===== src/rtl/binary_median_window_filter.sv =====
// binary_median_window_filter
// Slides a WIN x WIN window across an IMG_W x IMG_H 1-bit image held in an
// external pixel memory. Every window pixel is fetched with one read, the set
// pixels are counted, and one output pixel per window origin is written: it
// is set when the count of ones exceeds THRESH (majority / binary median).
// All outputs are registered. Output registers are loaded from the next-state
// values, so each output reflects the state the FSM is entering that cycle.
module binary_median_window_filter #(
    parameter int IMG_W  = 240,
    parameter int IMG_H  = 180,
    parameter int WIN    = 3,
    parameter int ADDR_W = 8,
    parameter int RD_LAT = 1,
    parameter int THRESH = (WIN * WIN) / 2
) (
    input  logic              clk,
    input  logic              reset,
    input  logic              start,
    output logic              rd_en,
    output logic [ADDR_W-1:0] rd_addr_x,
    output logic [ADDR_W-1:0] rd_addr_y,
    input  logic              rd_data,
    output logic              wr_en,
    output logic [ADDR_W-1:0] wr_addr_x,
    output logic [ADDR_W-1:0] wr_addr_y,
    output logic              wr_data,
    input  logic              wr_ready,
    output logic              busy,
    output logic              done,
    output logic [15:0]       window_count
);

    // ------------------------------------------------------------------
    // Derived sizes and constants
    // ------------------------------------------------------------------
    localparam int NPIX  = WIN * WIN;
    localparam int CNT_W = $clog2(NPIX + 1);
    localparam int OFF_W = $clog2(WIN);
    localparam int LAT_W = (RD_LAT > 1) ? $clog2(RD_LAT) : 1;

    localparam logic [ADDR_W-1:0] X_LAST   = ADDR_W'(IMG_W - WIN);
    localparam logic [ADDR_W-1:0] Y_LAST   = ADDR_W'(IMG_H - WIN);
    localparam logic [OFF_W-1:0]  OFF_LAST = OFF_W'(WIN - 1);
    localparam logic [LAT_W-1:0]  LAT_LAST = LAT_W'(RD_LAT - 1);
    localparam logic [CNT_W-1:0]  THR      = CNT_W'(THRESH);

    typedef enum logic [2:0] {
        S_IDLE  = 3'd0,
        S_FETCH = 3'd1,
        S_DRAIN = 3'd2,
        S_WRITE = 3'd3,
        S_DONE  = 3'd4
    } state_t;

    // Majority decision on a finished window count.
    function automatic logic f_majority(input logic [CNT_W-1:0] cnt);
        return (cnt > THR);
    endfunction

    // Zero-extend a window offset to address width.
    function automatic logic [ADDR_W-1:0] f_off_ext(input logic [OFF_W-1:0] off);
        return {{(ADDR_W - OFF_W){1'b0}}, off};
    endfunction

    // ------------------------------------------------------------------
    // State and working registers
    // ------------------------------------------------------------------
    state_t              r_state;
    logic [ADDR_W-1:0]   r_x;
    logic [ADDR_W-1:0]   r_y;
    logic [OFF_W-1:0]    r_i;
    logic [OFF_W-1:0]    r_j;
    logic [LAT_W-1:0]    r_lat;
    logic [CNT_W-1:0]    r_count;
    logic [RD_LAT-1:0]   r_vld;

    // Output registers
    logic                r_rd_en;
    logic [ADDR_W-1:0]   r_rd_addr_x;
    logic [ADDR_W-1:0]   r_rd_addr_y;
    logic                r_wr_en;
    logic [ADDR_W-1:0]   r_wr_addr_x;
    logic [ADDR_W-1:0]   r_wr_addr_y;
    logic                r_wr_data;
    logic                r_busy;
    logic                r_done;
    logic [15:0]         r_window_count;

    // Next-state values
    state_t              w_state_nxt;
    logic [ADDR_W-1:0]   w_x_nxt;
    logic [ADDR_W-1:0]   w_y_nxt;
    logic [OFF_W-1:0]    w_i_nxt;
    logic [OFF_W-1:0]    w_j_nxt;
    logic [LAT_W-1:0]    w_lat_nxt;
    logic [CNT_W-1:0]    w_count_nxt;
    logic [15:0]         w_wcnt_nxt;

    // Sample accumulation: rd_data only counts when the delayed strobe says
    // it answers one of our reads; the AND keeps an undriven bus out of count.
    logic                w_sample;
    logic [CNT_W-1:0]    w_count_acc;

    assign w_sample    = r_vld[RD_LAT-1] & rd_data;
    assign w_count_acc = r_count + {{(CNT_W - 1){1'b0}}, w_sample};

    // Next-state, origin/offset stepping and counter updates.
    always_comb begin
        w_state_nxt = r_state;
        w_x_nxt     = r_x;
        w_y_nxt     = r_y;
        w_i_nxt     = r_i;
        w_j_nxt     = r_j;
        w_lat_nxt   = r_lat;
        w_count_nxt = w_count_acc;
        w_wcnt_nxt  = r_window_count;

        case (r_state)
            S_IDLE: begin
                if (start) begin
                    w_state_nxt = S_FETCH;
                    w_x_nxt     = {ADDR_W{1'b0}};
                    w_y_nxt     = {ADDR_W{1'b0}};
                    w_i_nxt     = {OFF_W{1'b0}};
                    w_j_nxt     = {OFF_W{1'b0}};
                    w_count_nxt = {CNT_W{1'b0}};
                    w_wcnt_nxt  = 16'd0;
                end else begin
                    w_state_nxt = S_IDLE;
                end
            end

            S_FETCH: begin
                // Row-major walk: j is the inner (column) offset.
                if (r_j == OFF_LAST) begin
                    w_j_nxt = {OFF_W{1'b0}};
                    if (r_i == OFF_LAST) begin
                        w_i_nxt     = {OFF_W{1'b0}};
                        w_lat_nxt   = {LAT_W{1'b0}};
                        w_state_nxt = S_DRAIN;
                    end else begin
                        w_i_nxt = r_i + {{(OFF_W - 1){1'b0}}, 1'b1};
                    end
                end else begin
                    w_j_nxt = r_j + {{(OFF_W - 1){1'b0}}, 1'b1};
                end
            end

            S_DRAIN: begin
                // Wait out the memory latency so the last sample lands.
                if (r_lat == LAT_LAST) begin
                    w_state_nxt = S_WRITE;
                end else begin
                    w_lat_nxt = r_lat + {{(LAT_W - 1){1'b0}}, 1'b1};
                end
            end

            S_WRITE: begin
                if (wr_ready) begin
                    w_wcnt_nxt  = r_window_count + 16'd1;
                    w_count_nxt = {CNT_W{1'b0}};
                    w_i_nxt     = {OFF_W{1'b0}};
                    w_j_nxt     = {OFF_W{1'b0}};
                    if (r_x < X_LAST) begin
                        w_x_nxt     = r_x + {{(ADDR_W - 1){1'b0}}, 1'b1};
                        w_state_nxt = S_FETCH;
                    end else begin
                        w_x_nxt = {ADDR_W{1'b0}};
                        if (r_y < Y_LAST) begin
                            w_y_nxt     = r_y + {{(ADDR_W - 1){1'b0}}, 1'b1};
                            w_state_nxt = S_FETCH;
                        end else begin
                            w_state_nxt = S_DONE;
                        end
                    end
                end else begin
                    w_state_nxt = S_WRITE;
                end
            end

            S_DONE: begin
                w_state_nxt = S_IDLE;
            end

            default: begin
                w_state_nxt = S_IDLE;
            end
        endcase
    end

    // State, origin, offsets, drain counter and ones count.
    always_ff @(posedge clk) begin
        if (reset) begin
            r_state <= S_IDLE;
            r_x     <= {ADDR_W{1'b0}};
            r_y     <= {ADDR_W{1'b0}};
            r_i     <= {OFF_W{1'b0}};
            r_j     <= {OFF_W{1'b0}};
            r_lat   <= {LAT_W{1'b0}};
            r_count <= {CNT_W{1'b0}};
        end else begin
            r_state <= w_state_nxt;
            r_x     <= w_x_nxt;
            r_y     <= w_y_nxt;
            r_i     <= w_i_nxt;
            r_j     <= w_j_nxt;
            r_lat   <= w_lat_nxt;
            r_count <= w_count_nxt;
        end
    end

    // Read-valid delay line: bit RD_LAT-1 marks the cycle rd_data is ours.
    always_ff @(posedge clk) begin
        if (reset) begin
            r_vld <= {RD_LAT{1'b0}};
        end else begin
            r_vld[0] <= r_rd_en;
            for (int k = 1; k < RD_LAT; k++) begin
                r_vld[k] <= r_vld[k-1];
            end
        end
    end

    // Registered outputs derived from the state being entered.
    always_ff @(posedge clk) begin
        if (reset) begin
            r_rd_en        <= 1'b0;
            r_rd_addr_x    <= {ADDR_W{1'b0}};
            r_rd_addr_y    <= {ADDR_W{1'b0}};
            r_wr_en        <= 1'b0;
            r_wr_addr_x    <= {ADDR_W{1'b0}};
            r_wr_addr_y    <= {ADDR_W{1'b0}};
            r_wr_data      <= 1'b0;
            r_busy         <= 1'b0;
            r_done         <= 1'b0;
            r_window_count <= 16'd0;
        end else begin
            r_rd_en        <= (w_state_nxt == S_FETCH);
            r_rd_addr_x    <= w_x_nxt + f_off_ext(w_j_nxt);
            r_rd_addr_y    <= w_y_nxt + f_off_ext(w_i_nxt);
            r_wr_en        <= (w_state_nxt == S_WRITE);
            r_wr_addr_x    <= w_x_nxt;
            r_wr_addr_y    <= w_y_nxt;
            // Result is latched on entry to WRITE and held through a stall.
            if (w_state_nxt == S_WRITE) begin
                r_wr_data <= f_majority(w_count_nxt);
            end else begin
                r_wr_data <= r_wr_data;
            end
            r_busy         <= (w_state_nxt != S_IDLE);
            r_done         <= (w_state_nxt == S_DONE);
            r_window_count <= w_wcnt_nxt;
        end
    end

    assign rd_en        = r_rd_en;
    assign rd_addr_x    = r_rd_addr_x;
    assign rd_addr_y    = r_rd_addr_y;
    assign wr_en        = r_wr_en;
    assign wr_addr_x    = r_wr_addr_x;
    assign wr_addr_y    = r_wr_addr_y;
    assign wr_data      = r_wr_data;
    assign busy         = r_busy;
    assign done         = r_done;
    assign window_count = r_window_count;

endmodule


===== config.mk =====
export PLATFORM = asap7
export DESIGN_NAME = binary_median_window_filter
export DESIGN_NICKNAME = d
export VERILOG_FILES = /design/src/rtl/binary_median_window_filter.sv
export SDC_FILE = /design/constraint.sdc
export NUM_CORES = 1
export LEC_CHECK = 0
export ABC_CLOCK_PERIOD_IN_PS = 940
export BUFFER_PORTS_ARGS = -buffer_cell BUFx3_ASAP7_75t_R
export CAP_MARGIN = 20
export CORE_MARGIN = 1
export CORE_UTILIZATION = 40
export CORNER = WC
export CTS_BUF_LIST = BUFx16f_ASAP7_75t_R
export DETAILED_ROUTE_END_ITERATION = 10
export GPL_ROUTABILITY_DRIVEN = 0
export HOLD_SLACK_MARGIN = 6.0
export PLACE_DENSITY_LB_ADDON = 0.25
export SLEW_MARGIN = 30
export SYNTH_ARGS = -nofsm -noshare
export SYNTH_HDL_FRONTEND = slang
export SYNTH_SLANG_ARGS = --single-unit

===== constraint.sdc =====
# times in ps, capacitances in fF
create_clock -name clk -period 940 [get_ports clk]
set_input_delay 188 -clock clk [delete_from_list [all_inputs] [get_ports clk]]
set_output_delay 188 -clock clk [all_outputs]
set_load 2 [all_outputs]

# ---- Word level (Yosys, flattened, before mapping)
# Index checks and enable logic that the tools add are counted.
dict set report word_totals {
  ff_bits 66
  input_bits 5
  output_inout_bits 53
  wordCells 83
}
dict set report op_classes {
  add_sub_neg 9
  order_cmp 3
  n_eq_ne 12
  n_mux 36
  n_bitwise 1
  n_reduce_logical 6
}
# operator count
set op_table {}
lappend op_table {{$mux W8} 7}
lappend op_table {{$mux W16} 2}
lappend op_table {{$pmux W16 S2} 1}
lappend op_table {{$pmux W8 S2} 2}
lappend op_table {{$mux W3} 6}
lappend op_table {{$add A16 B1 Y16 const B} 1}
lappend op_table {{$add A8 B1 Y8 const B} 2}
lappend op_table {{$add A8 B2 Y8} 2}
lappend op_table {{$lt A8 B8 Y1 const B} 2}
lappend op_table {{$mux W2} 7}
lappend op_table {{$pmux W2 S3} 2}
lappend op_table {{$pmux W3 S4} 1}
lappend op_table {{$eq A3 B2 Y1 const B} 3}
lappend op_table {{$mux W4} 2}
lappend op_table {{$ne A2 B2 Y1 const B} 4}
lappend op_table {{$pmux W4 S2} 1}
lappend op_table {{$eq A3 B1 Y1 const B} 2}
lappend op_table {{$reduce_and A3 Y1} 2}
lappend op_table {{$add A2 B1 Y2 const B} 2}
lappend op_table {{$add A4 B1 Y4} 1}
lappend op_table {{$eq A2 B2 Y1 const B} 2}
lappend op_table {{$gt A4 B3 Y1 const B} 1}
lappend op_table {{$mux W1} 4}
lappend op_table {{$reduce_bool A2 Y1} 2}
lappend op_table {{other kinds (6)} 6}

# ---- Longest topological paths before layout
# Gate-level depths: netlist of run 1.
dict set report depth {
  ltp_word 6
  ltp_mapped 14
  depth_no_buf 12
}

# ---- Least setup slack after synthesis of run 1
# Ideal clock, no wire load.
dict set report synth_path {
  path_kind {input port to flip-flop}
  startpoint {input port wr_ready}
  endpoint {register r_rd_addr_y[6], in the netlist rd_addr_y[6]}
  setup_ps 27.6
  arrival_time_ps 711.4
  t_required_ps 912.4
  path_slack_ps 201.0
  stages 12
  n_path_buf 1
  cell_sequence {INVx2 -> OR4x1 -> OR3x1 -> OA21x2 -> OR3x1 -> NOR2x1 -> FAx1 -> OR3x1 -> OR4x1 -> OAI21x1 -> OA211x2 -> BUFx2}
}
dict set report synth_via {
  elab_chain_cells 3
  elab_cells_between_ends 5
  classes_between {1 x add/sub; 4 x mux}
}
# element line
set synth_lines {}
lappend synth_lines {{from (decl)} 27} ;# input logic wr_ready,
lappend synth_lines {{$mux W2 / $mux W8 (equally long branches)} 159} ;# if (wr_ready) begin
lappend synth_lines {{$pmux W2 S3 / $pmux W8 S2 (equally long branches)} 118} ;# case (r_state)
lappend synth_lines {{$add A8 B2 Y8 (*)} 240} ;# r_rd_addr_y <= w_y_nxt + f_off_ext(w_i_nxt);
lappend synth_lines {{to (signal assigned)} 229} ;# r_rd_addr_y <= {ADDR_W{1'b0}};
lappend synth_lines {{to (signal assigned)} 240}
lappend synth_lines {{to (decl)} 80} ;# logic [ADDR_W-1:0] r_rd_addr_y;
# Every way passes the cells marked *; elsewhere a longest branch is shown, timed or not.
# A chain may end at the register's enable or synchronous reset.

# ---- Final worst setup path of run 1
dict set report layout_path {
  startpoint {input port wr_ready}
  endpoint {register r_rd_addr_y[5], in the netlist rd_addr_y[5]}
}
# The elaborated chain is that of the path after synthesis.

==> results of run 1 <==
==> area by class of cell <==
class | count | area (um^2) | share of cell area (%)
sequential | 64 | 18.7 | 31.0
multi-input combinational | 259 | 27.2 | 45.2
clock inverter | 5 | 0.292 | 0.485
tap | 82 | 2.39 | 3.97
inverter | 65 | 2.97 | 4.94
timing repair buffer | 59 | 5.13 | 8.53
clock buffer | 11 | 3.53 | 5.86
==> registers in the layout (all words and copies together) (netlist names) <==
name,count
window_count,16
rd_addr_x,8
rd_addr_y,8
wr_addr_x,8
wr_addr_y,8
r_count,4
r_state,3
r_i,2
r_j,2
busy,1
r_vld,1
rd_en,1
wr_data,1
wr_en,1
==> where the power goes <==
part           switching (mW)  internal (mW)  total [mW]
sequential           0.000463         0.0649      0.0655
combinational         0.00406        0.00285     0.00758
clock                  0.0288         0.0635      0.0924
total                  0.0333          0.131       0.165
==> cells by family after synthesis <==
logic type | after synthesis | synth area share, %
simple gates | 167 | 31.0
buf+inv | 78 | 8.23
compound gates | 75 | 17.9
flops | 64 | 37.4
xor+xnor | 14 | 4.52
fa+ha+maj | 3 | 1.08
==> critical path, cell delays in order <==
cell	delay [ps]
BUFx3	30
INVx2	25
OR4x1	75
OR3x1	55
OA21x2	38
OR3x1	61
NOR2x1	28
FAx1	47
OR3x1	60
OR4x1	85
XOR2x2	60
AND2x2	28
==> per-layer routing <==
metal | share of wire, % | up-vias | wire length [um]
M6 | 0 | 0 | 0
M5 | 2.9 | 0 | 28
M4 | 7.9 | 37 | 76
M1 | - | 1461 | -
M7 | 0 | - | 0
M2 | 42 | 1929 | 405
M3 | 47 | 175 | 457
==> worst max-delay path by stage <==
stage / start / to / slack (ps)
6_report: wr_ready / rd_addr_y[5] / 200
5_1_grt: wr_ready / rd_addr_y[5] / 184
4_1_cts: wr_ready / rd_addr_y[5] / 203
3_5_place_dp: wr_ready / rd_addr_y[5] / 131
3_3_place_gp: wr_ready / rd_addr_y[5] / 142
2_1_floorplan: wr_ready / rd_addr_y[6] / 201
==> cells in the final DEF (no fill, tap or decap), types with 3 or more instances in the layout <==
| master | instances |
|---|---|
| AND2x2 | 33 |
| AND3x1 | 29 |
| AND4x1 | 6 |
| AO211x2 | 4 |
| AO21x1 | 11 |
| AO221x1 | 4 |
| AOI211x1 | 3 |
| AOI21x1 | 7 |
| BUFx16f | 11 |
| BUFx3 | 57 |
| DFFHQNx1 | 64 |
| INVx1 | 63 |
| INVx2 | 5 |
| NAND2x1 | 13 |
| NOR2x1 | 26 |
| OA211x2 | 6 |
| OA21x2 | 23 |
| OAI21x1 | 14 |
| OR2x2 | 6 |
| OR3x1 | 28 |
| OR4x1 | 9 |
| OR5x1 | 6 |
| XNOR2x2 | 8 |
| XOR2x2 | 5 |
==> through the flow <==
stage	hold slack (ps)	cells
after global placement	80.3	529
after global routing	79.7	545
after CTS	77.9	545
after detailed placement	81.4	529
final	77.0	545
after floorplan	78.4	401
==> results.cfg, run 1 <==
[drt]
first_pass_iters = 4
vias = 3602
ant_nets = 0
viasPerCell = 6.61
wl_um = 967
wl_per_cell_um = 1.77
drt_iter0_drc = 64
drc = 0

[worst_setup_path]
endpoint_kind = register
crit_type = input port to register
crit_required_ps = 982
arrival_ps = 782
r2r_slack_ps = 208
cp_max_fo = 7
r2r-start = r_state[0]
reg2reg_to = rd_addr_x[5]
ff2ff_path_depth = 11
critical_path.startpoint_type = input port

[logic_synthesis]
ys_warn_count = 1
synth-main-ff-cell = DFFHQNx1
synthTopCellsByCount = DFFHQNx1 (64), INVx1 (63), AND2x2 (33)
syn_inst = 401
yosys.area.top_type = DFFHQNx1
ys_seq_area_share_pct = 37.4
synth_nets = 408
syn_avg_cell_area_um2 = 0.125
synth_cell_types = 38
ys_ff_latch = 64
yosys.cell_count.top_type = DFFHQNx1
syn_area_um2 = 50.0
async_flop_share_pct = 0
synthTopCellsByArea = DFFHQNx1 (37%), AND2x2 (5.8%), INVx1 (5.5%)
synth.top_cell.area_share_pct = 37.4

[timing]
worstMarginPinSlew_ps = 182
final_hold_viol_count = 0
period_share_pct = 78.7
rsz0062_at_grt = no
clock.fmax_mhz = 1350
finClkSkew_ps = 4.72
min_period_ps = 740
setup_viol = 0
postLayoutSetupSlackWorst_ps = 200
tns_ps = 0
max_slew_margin_pct = 43.1
finalMaxSlewViolations = 0

[floorplan]
core_area_um2 = 123
die_area_um2 = 174
rows = 41
floorplan.initialDensity_pct = 40.6
die_w_um = 13.2
ios = 58
die_height_um = 13.2

[pwr]
p_leak_nw = 911
irDropWorstVdd_mv = 1.92
p_total_mw = 0.165
p_per_area_nw_per_um2 = 2750

[layout]
nets = 465
antennaDiodeCount = 0
fillCellCount = 664
drive_above_1_share_pct = 36.9
fin_area_um2 = 60.2
fin_util_pct = 48.9
area_growth_pct = 20.4

[global_routing]
grt_usage_pct = 7.06
grt_pass1_wl_mm = 1.59
grt_max_degree = 27
grt_pass1_vias = 3423
m3_usage_pct = 13.5
grt_use_m4_pct = 2.87
top_usage_layer = M2
overflow = 0
gr-usage-m2_pct = 15.8

[clock_tree]
clk_latency_ps = 65
cts_setup_buffers = 0
cts_tree = done
clkSinkCount = 64
root_buffer = BUFx16f
h-tree-depth = 3
ctsHoldBuffers = 0
cts-buffers-inserted = 9
path_clk_slew_ps = 14
cts_resized = 0
clockBufferDepth = 2

[placed_design]
dp_hpwl_um = 727
portBuffers = 57
place_ws_ps = 131
place_area_um2 = 56.4

[worst_hold_path]
holdPathStages = 1
hp-start = rd_en
hp-class = register to register
whs_endpoint = r_vld

[job]
cap_violations = 0

[status]
status = finished clean
Note: power is estimated with default switching activity, not from simulation.
==> run 2: changes to the inputs <==
Settings changed: ABC_CLOCK_PERIOD_IN_PS 940 to 625.
Clock period 940 ps to 625 ps, I/O delays scaled along.
==> results.cfg, run 2 (synthesis gave the netlist of run 1 again) <==
[global_routing]
grt_usage_pct = 7.41
overflow = 0
grt_max_degree = 25
grt_pass1_wl_mm = 1.68
grt_pass1_vias = 3704

[pwr]
p_per_area_nw_per_um2 = 3620
irDropWorstVdd_mv = 2.85
p_leak_nw = 983

[clock_tree]
ctsHoldBuffers = 0
h-tree-depth = 3
clkSinkCount = 64
cts_resized = 0
root_buffer = BUFx16f
clockBufferDepth = 2
path_clk_slew_ps = 13
cts-buffers-inserted = 9
clk_latency_ps = 65
cts_tree = done

[layout]
area_growth_pct = 27.0
largest_register_ffs = 16
layout_common_cells = INVx1 (64), DFFHQNx1 (64), BUFx3 (57)
instances_no_fill = 594
fin_util_pct = 51.5
drive_above_1_share_pct = 42.8
antennaDiodeCount = 0
fin_area_um2 = 63.4
nets = 516

[floorplan]
die_w_um = 13.2
rows = 41
die_height_um = 13.2
die_area_um2 = 174
core_area_um2 = 123
ios = 58
floorplan.initialDensity_pct = 40.6

[timing]
finalMaxSlewViolations = 0
hold_ws_ps = 79.4
finClkSkew_ps = 5.15
min_period_ps = 618
max_slew_margin_pct = 60.5
worstMarginPinSlew_ps = 126
setup_viol = 0
tns_ps = 0
clock.fmax_mhz = 1620
period_share_pct = 98.9
final_hold_viol_count = 0
rsz0062_at_grt = yes

[drt]
viasPerCell = 6.43
wl_per_cell_um = 1.72
vias = 3820
drt_iter0_drc = 64
ant_nets = 0
first_pass_iters = 4
wl_mm = 1.02
drc = 0

[worst_hold_path]
hp-class = register to register

[worst_setup_path]
crit_path_max_incr_delay_ps = 98
crit_required_ps = 669
critPathTopFamily = simple AND/OR/NAND/NOR gates
crit_type = register to register
crit_path_top_delay_cell = DFFHQNx1
arrival_ps = 662
critical_path.startpoint_type = register
endpoint_kind = register
cp_max_fo = 5
crit_buf_inv = 2
crit_chain = INVx2 > OR3x1 > OR4x1 > AND2x2 > AO21x1 > NOR2x1 > FAx1 > OR3x1 > OR4x1 > BUFx6f > OAI21x1 > OA211x2
r2r_slack_ps = 7

[placed_design]
place_area_um2 = 59.9
dpl.cell_count = 576
portBuffers = 57
dp_hpwl_um = 802

[job]
cap_violations = 0

[status]
status = finished clean
[run 2: changes by cell type in the layout (fill, tap and decap cells not counted), sizes merged]
cell / change
BUF: +49
[run 2: final cells by class]
class | instances | area (um^2)
clock buffer | 9 | 2.89
clock inverter | 5 | 0.262
fill | 668 | 59.7
inverter | 65 | 2.97
multi-input combinational | 259 | 27.2
sequential | 64 | 18.7
tap | 82 | 2.39
timing repair buffer | 110 | 9.07
[run 2: power breakdown]
group	switching [mW]	leakage [nW]	internal, mW
registers	0.000510	162	0.0976
clock network	0.0402	66.5	0.0782
logic	0.00659	755	0.00536
[run 2: worst reg2reg max path, stage delays in order, from the launching register on]
cell	delay [ps]
DFFHQNx1	98
INVx2	31
OR3x1	52
OR4x1	60
AND2x2	36
AO21x1	42
NOR2x1	24
FAx1	33
OR3x1	55
OR4x1	72
BUFx6f	36
OAI21x1	17
OA211x2	41
[run 2: metrics by stage]
step / total power, mW / setup slack (ps)
CTS: 0.231 / 6.02
detailed placement: 0.113 / -44.3
global placement: 0.113 / -35.8
finish: 0.230 / 6.94
global route: 0.236 / -9.53
floorplan: 0.109 / -47.4
[run 2: worst paths after layout]
path,start,to,cells past startpoint
worst min-delay path,rd_en,r_vld,1
worst max register to register,r_state[1],rd_addr_y[6],12
worst min register to register,rd_en,r_vld,1
worst max-delay path,r_state[1],rd_addr_y[6],12
[run 2: metal layers]
layer	GRT usage (%)	wire length, um	vias to the layer above
M2	16.0	410	2009
M5	2.11	27	0
M3	14.9	501	211
M1	-	-	1560
M6	0	0	0
M7	0	0	-
M4	3.19	85	40
[run 2: repair_timing]
action                                 CTS  global route
pin swaps                                1            10
setup buffers                            1             3
endpoints found under the hold margin    0             0
cloned                                   0             0
setup endpoints to repair                1             4
==> run 3: changes to the inputs <==
--- a/config.mk
+++ b/config.mk
@@ -6,5 +6,5 @@
 export NUM_CORES = 1
 export LEC_CHECK = 0
-export ABC_CLOCK_PERIOD_IN_PS = 625
+export ABC_CLOCK_PERIOD_IN_PS = 760
 export BUFFER_PORTS_ARGS = -buffer_cell BUFx3_ASAP7_75t_R
 export CAP_MARGIN = 20
==> constraint.sdc (replaced) <==
# times in ps, capacitances in fF
create_clock -name clk -period 760 [get_ports clk]
set_input_delay 0 -clock clk [delete_from_list [all_inputs] [get_ports clk]]
set_output_delay 0 -clock clk [all_outputs]
set_load 2 [all_outputs]
==> results.cfg, run 3 (synthesis gave the netlist of run 1 again) <==
[status]
status = finished clean

[pwr]
swShare_pct = 19.9
p_leak_nw = 929
irDropWorstVdd_mv = 2.21
p_seq_share_pct = 38.2
p_int_mw = 0.169
p_sw_mw = 0.0422
p_clk_share_pct = 57.4
p_per_area_nw_per_um2 = 3480
p_comb_share_pct = 4.4

[floorplan]
core_area_um2 = 123
ios = 58
die_w_um = 13.2
floorplan.initialDensity_pct = 40.6
rows = 41
die_height_um = 13.2
die_area_um2 = 174

[job]
cap_violations = 0

[clock_tree]
clkSinkCount = 64
cts_resized = 0
h-tree-depth = 3
cts_tree = done
path_clk_slew_ps = 15
root_buffer = BUFx16f
clockBufferDepth = 2
cts-buffers-inserted = 9
clk_latency_ps = 65

[worst_setup_path]
crit_chain = INVx8 > OR3x1 > OR4x1 > AND2x2 > AO21x1 > NOR2x1 > FAx1 > OR3x1 > OR4x1 > XOR2x2 > AND2x2
crit_type = register to register
endpoint_kind = register
critical_path.startpoint_type = register
arrival_ps = 722
crit_path_max_incr_delay_ps = 107
crit_path_top_delay_cell = DFFHQNx1
cp_max_fo = 6
critPathTopFamily = simple AND/OR/NAND/NOR gates
crit_buf_inv = 1
crit_required_ps = 805

[placed_design]
portBuffers = 57
dpl.cell_count = 536
dp_hpwl_um = 763
place_ws_ps = 81.6
place_area_um2 = 56.8

[layout]
antennaDiodeCount = 0
area_growth_pct = 22.0
instances_no_fill = 552
nets = 473
largest_register_ffs = 16
drive_above_1_share_pct = 37.9
fin_area_um2 = 61.0
layout_common_cells = DFFHQNx1 (64), INVx1 (63), BUFx3 (57)
multi_input_area_um2 = 27.2
ff_latch_area_um2 = 18.7
fillCellCount = 655
layout_commonest_cell = DFFHQNx1

[timing]
postLayoutSetupSlackWorst_ps = 82.7
setup_viol = 0
period_share_pct = 89.1
max_slew_margin_pct = 43.5
tns_ps = 0
worstMarginPinSlew_ps = 181
finClkSkew_ps = 5.39
finalMaxSlewViolations = 0
min_period_ps = 677
rsz0062_at_grt = no
clock.fmax_mhz = 1480
final_hold_viol_count = 0
hold_ws_ps = 14.5

[drt]
drc = 0
wl_per_cell_um = 1.82
first_pass_iters = 4
viasPerCell = 6.43
vias = 3552
ant_nets = 0
drt_iter0_drc = 73
wl_mm = 1.00

[global_routing]
grt_pass1_wl_mm = 1.62
grt_usage_pct = 7.21
grt_pass1_vias = 3374
grt_max_degree = 21
overflow = 0

[worst_hold_path]
hp-class = input port to register
-- run 3: layout make-up --
type	count	share of cell area [%]
clock buffers	12	6.31
repair buffers	67	9.38
inverters	65	4.86
clock inverters	3	0.311
well taps	82	3.92
multi-input cells	259	44.6
flip-flops and latches	64	30.6
-- run 3: worst min-delay path, cell delays in order --
cell    delay (ps)
BUFx3           26
OR3x1           44
AND3x1          26
-- run 3: worst paths after layout --
| kind | slack [ps] | end | cells after the start | from |
|---|---|---|---|---|
| max | 83 | rd_addr_y[5] | 11 | r_state[2] |
| min | 15 | busy | 3 | start |
| max reg2reg | 83 | rd_addr_y[5] | 11 | r_state[2] |
| min reg2reg | 80 | r_vld | 1 | rd_en |
-- run 3: per-layer routing --
metal  track usage [%]  vias to the layer above  wire length, um
M1                   -                     1474                -
M2                16.4                     1850              409
M3                13.7                      189              470
M4                2.46                       39               87
M5                2.88                        0               34
M6                   0                        0                0
M7                   0                        -                0
-- run 3: through the flow --
stage / total power [mW] / util, %
CTS: 0.213 / 49.5
detailed placement: 0.0922 / 46.2
floorplan: 0.0901 / -
global route: 0.217 / 49.5
finish: 0.212 / 49.5
global placement: 0.0922 / 46.2
-- run 3: what timing repair did --
action                    in CTS  in global routing
setup buffers                  0                  0
hold buffers                   1                  0
hold endpoints to repair       2                  0
-- run 3: power groups by stage --
stage	Clock [mW]	Sequential, mW	Combinational, mW
global placement	0	0.0828	0.00937
finish	0.122	0.0809	0.00940
global route	0.126	0.0809	0.00993
CTS	0.123	0.0809	0.00949
detailed placement	0	0.0829	0.00939
floorplan	0	0.0827	0.00733
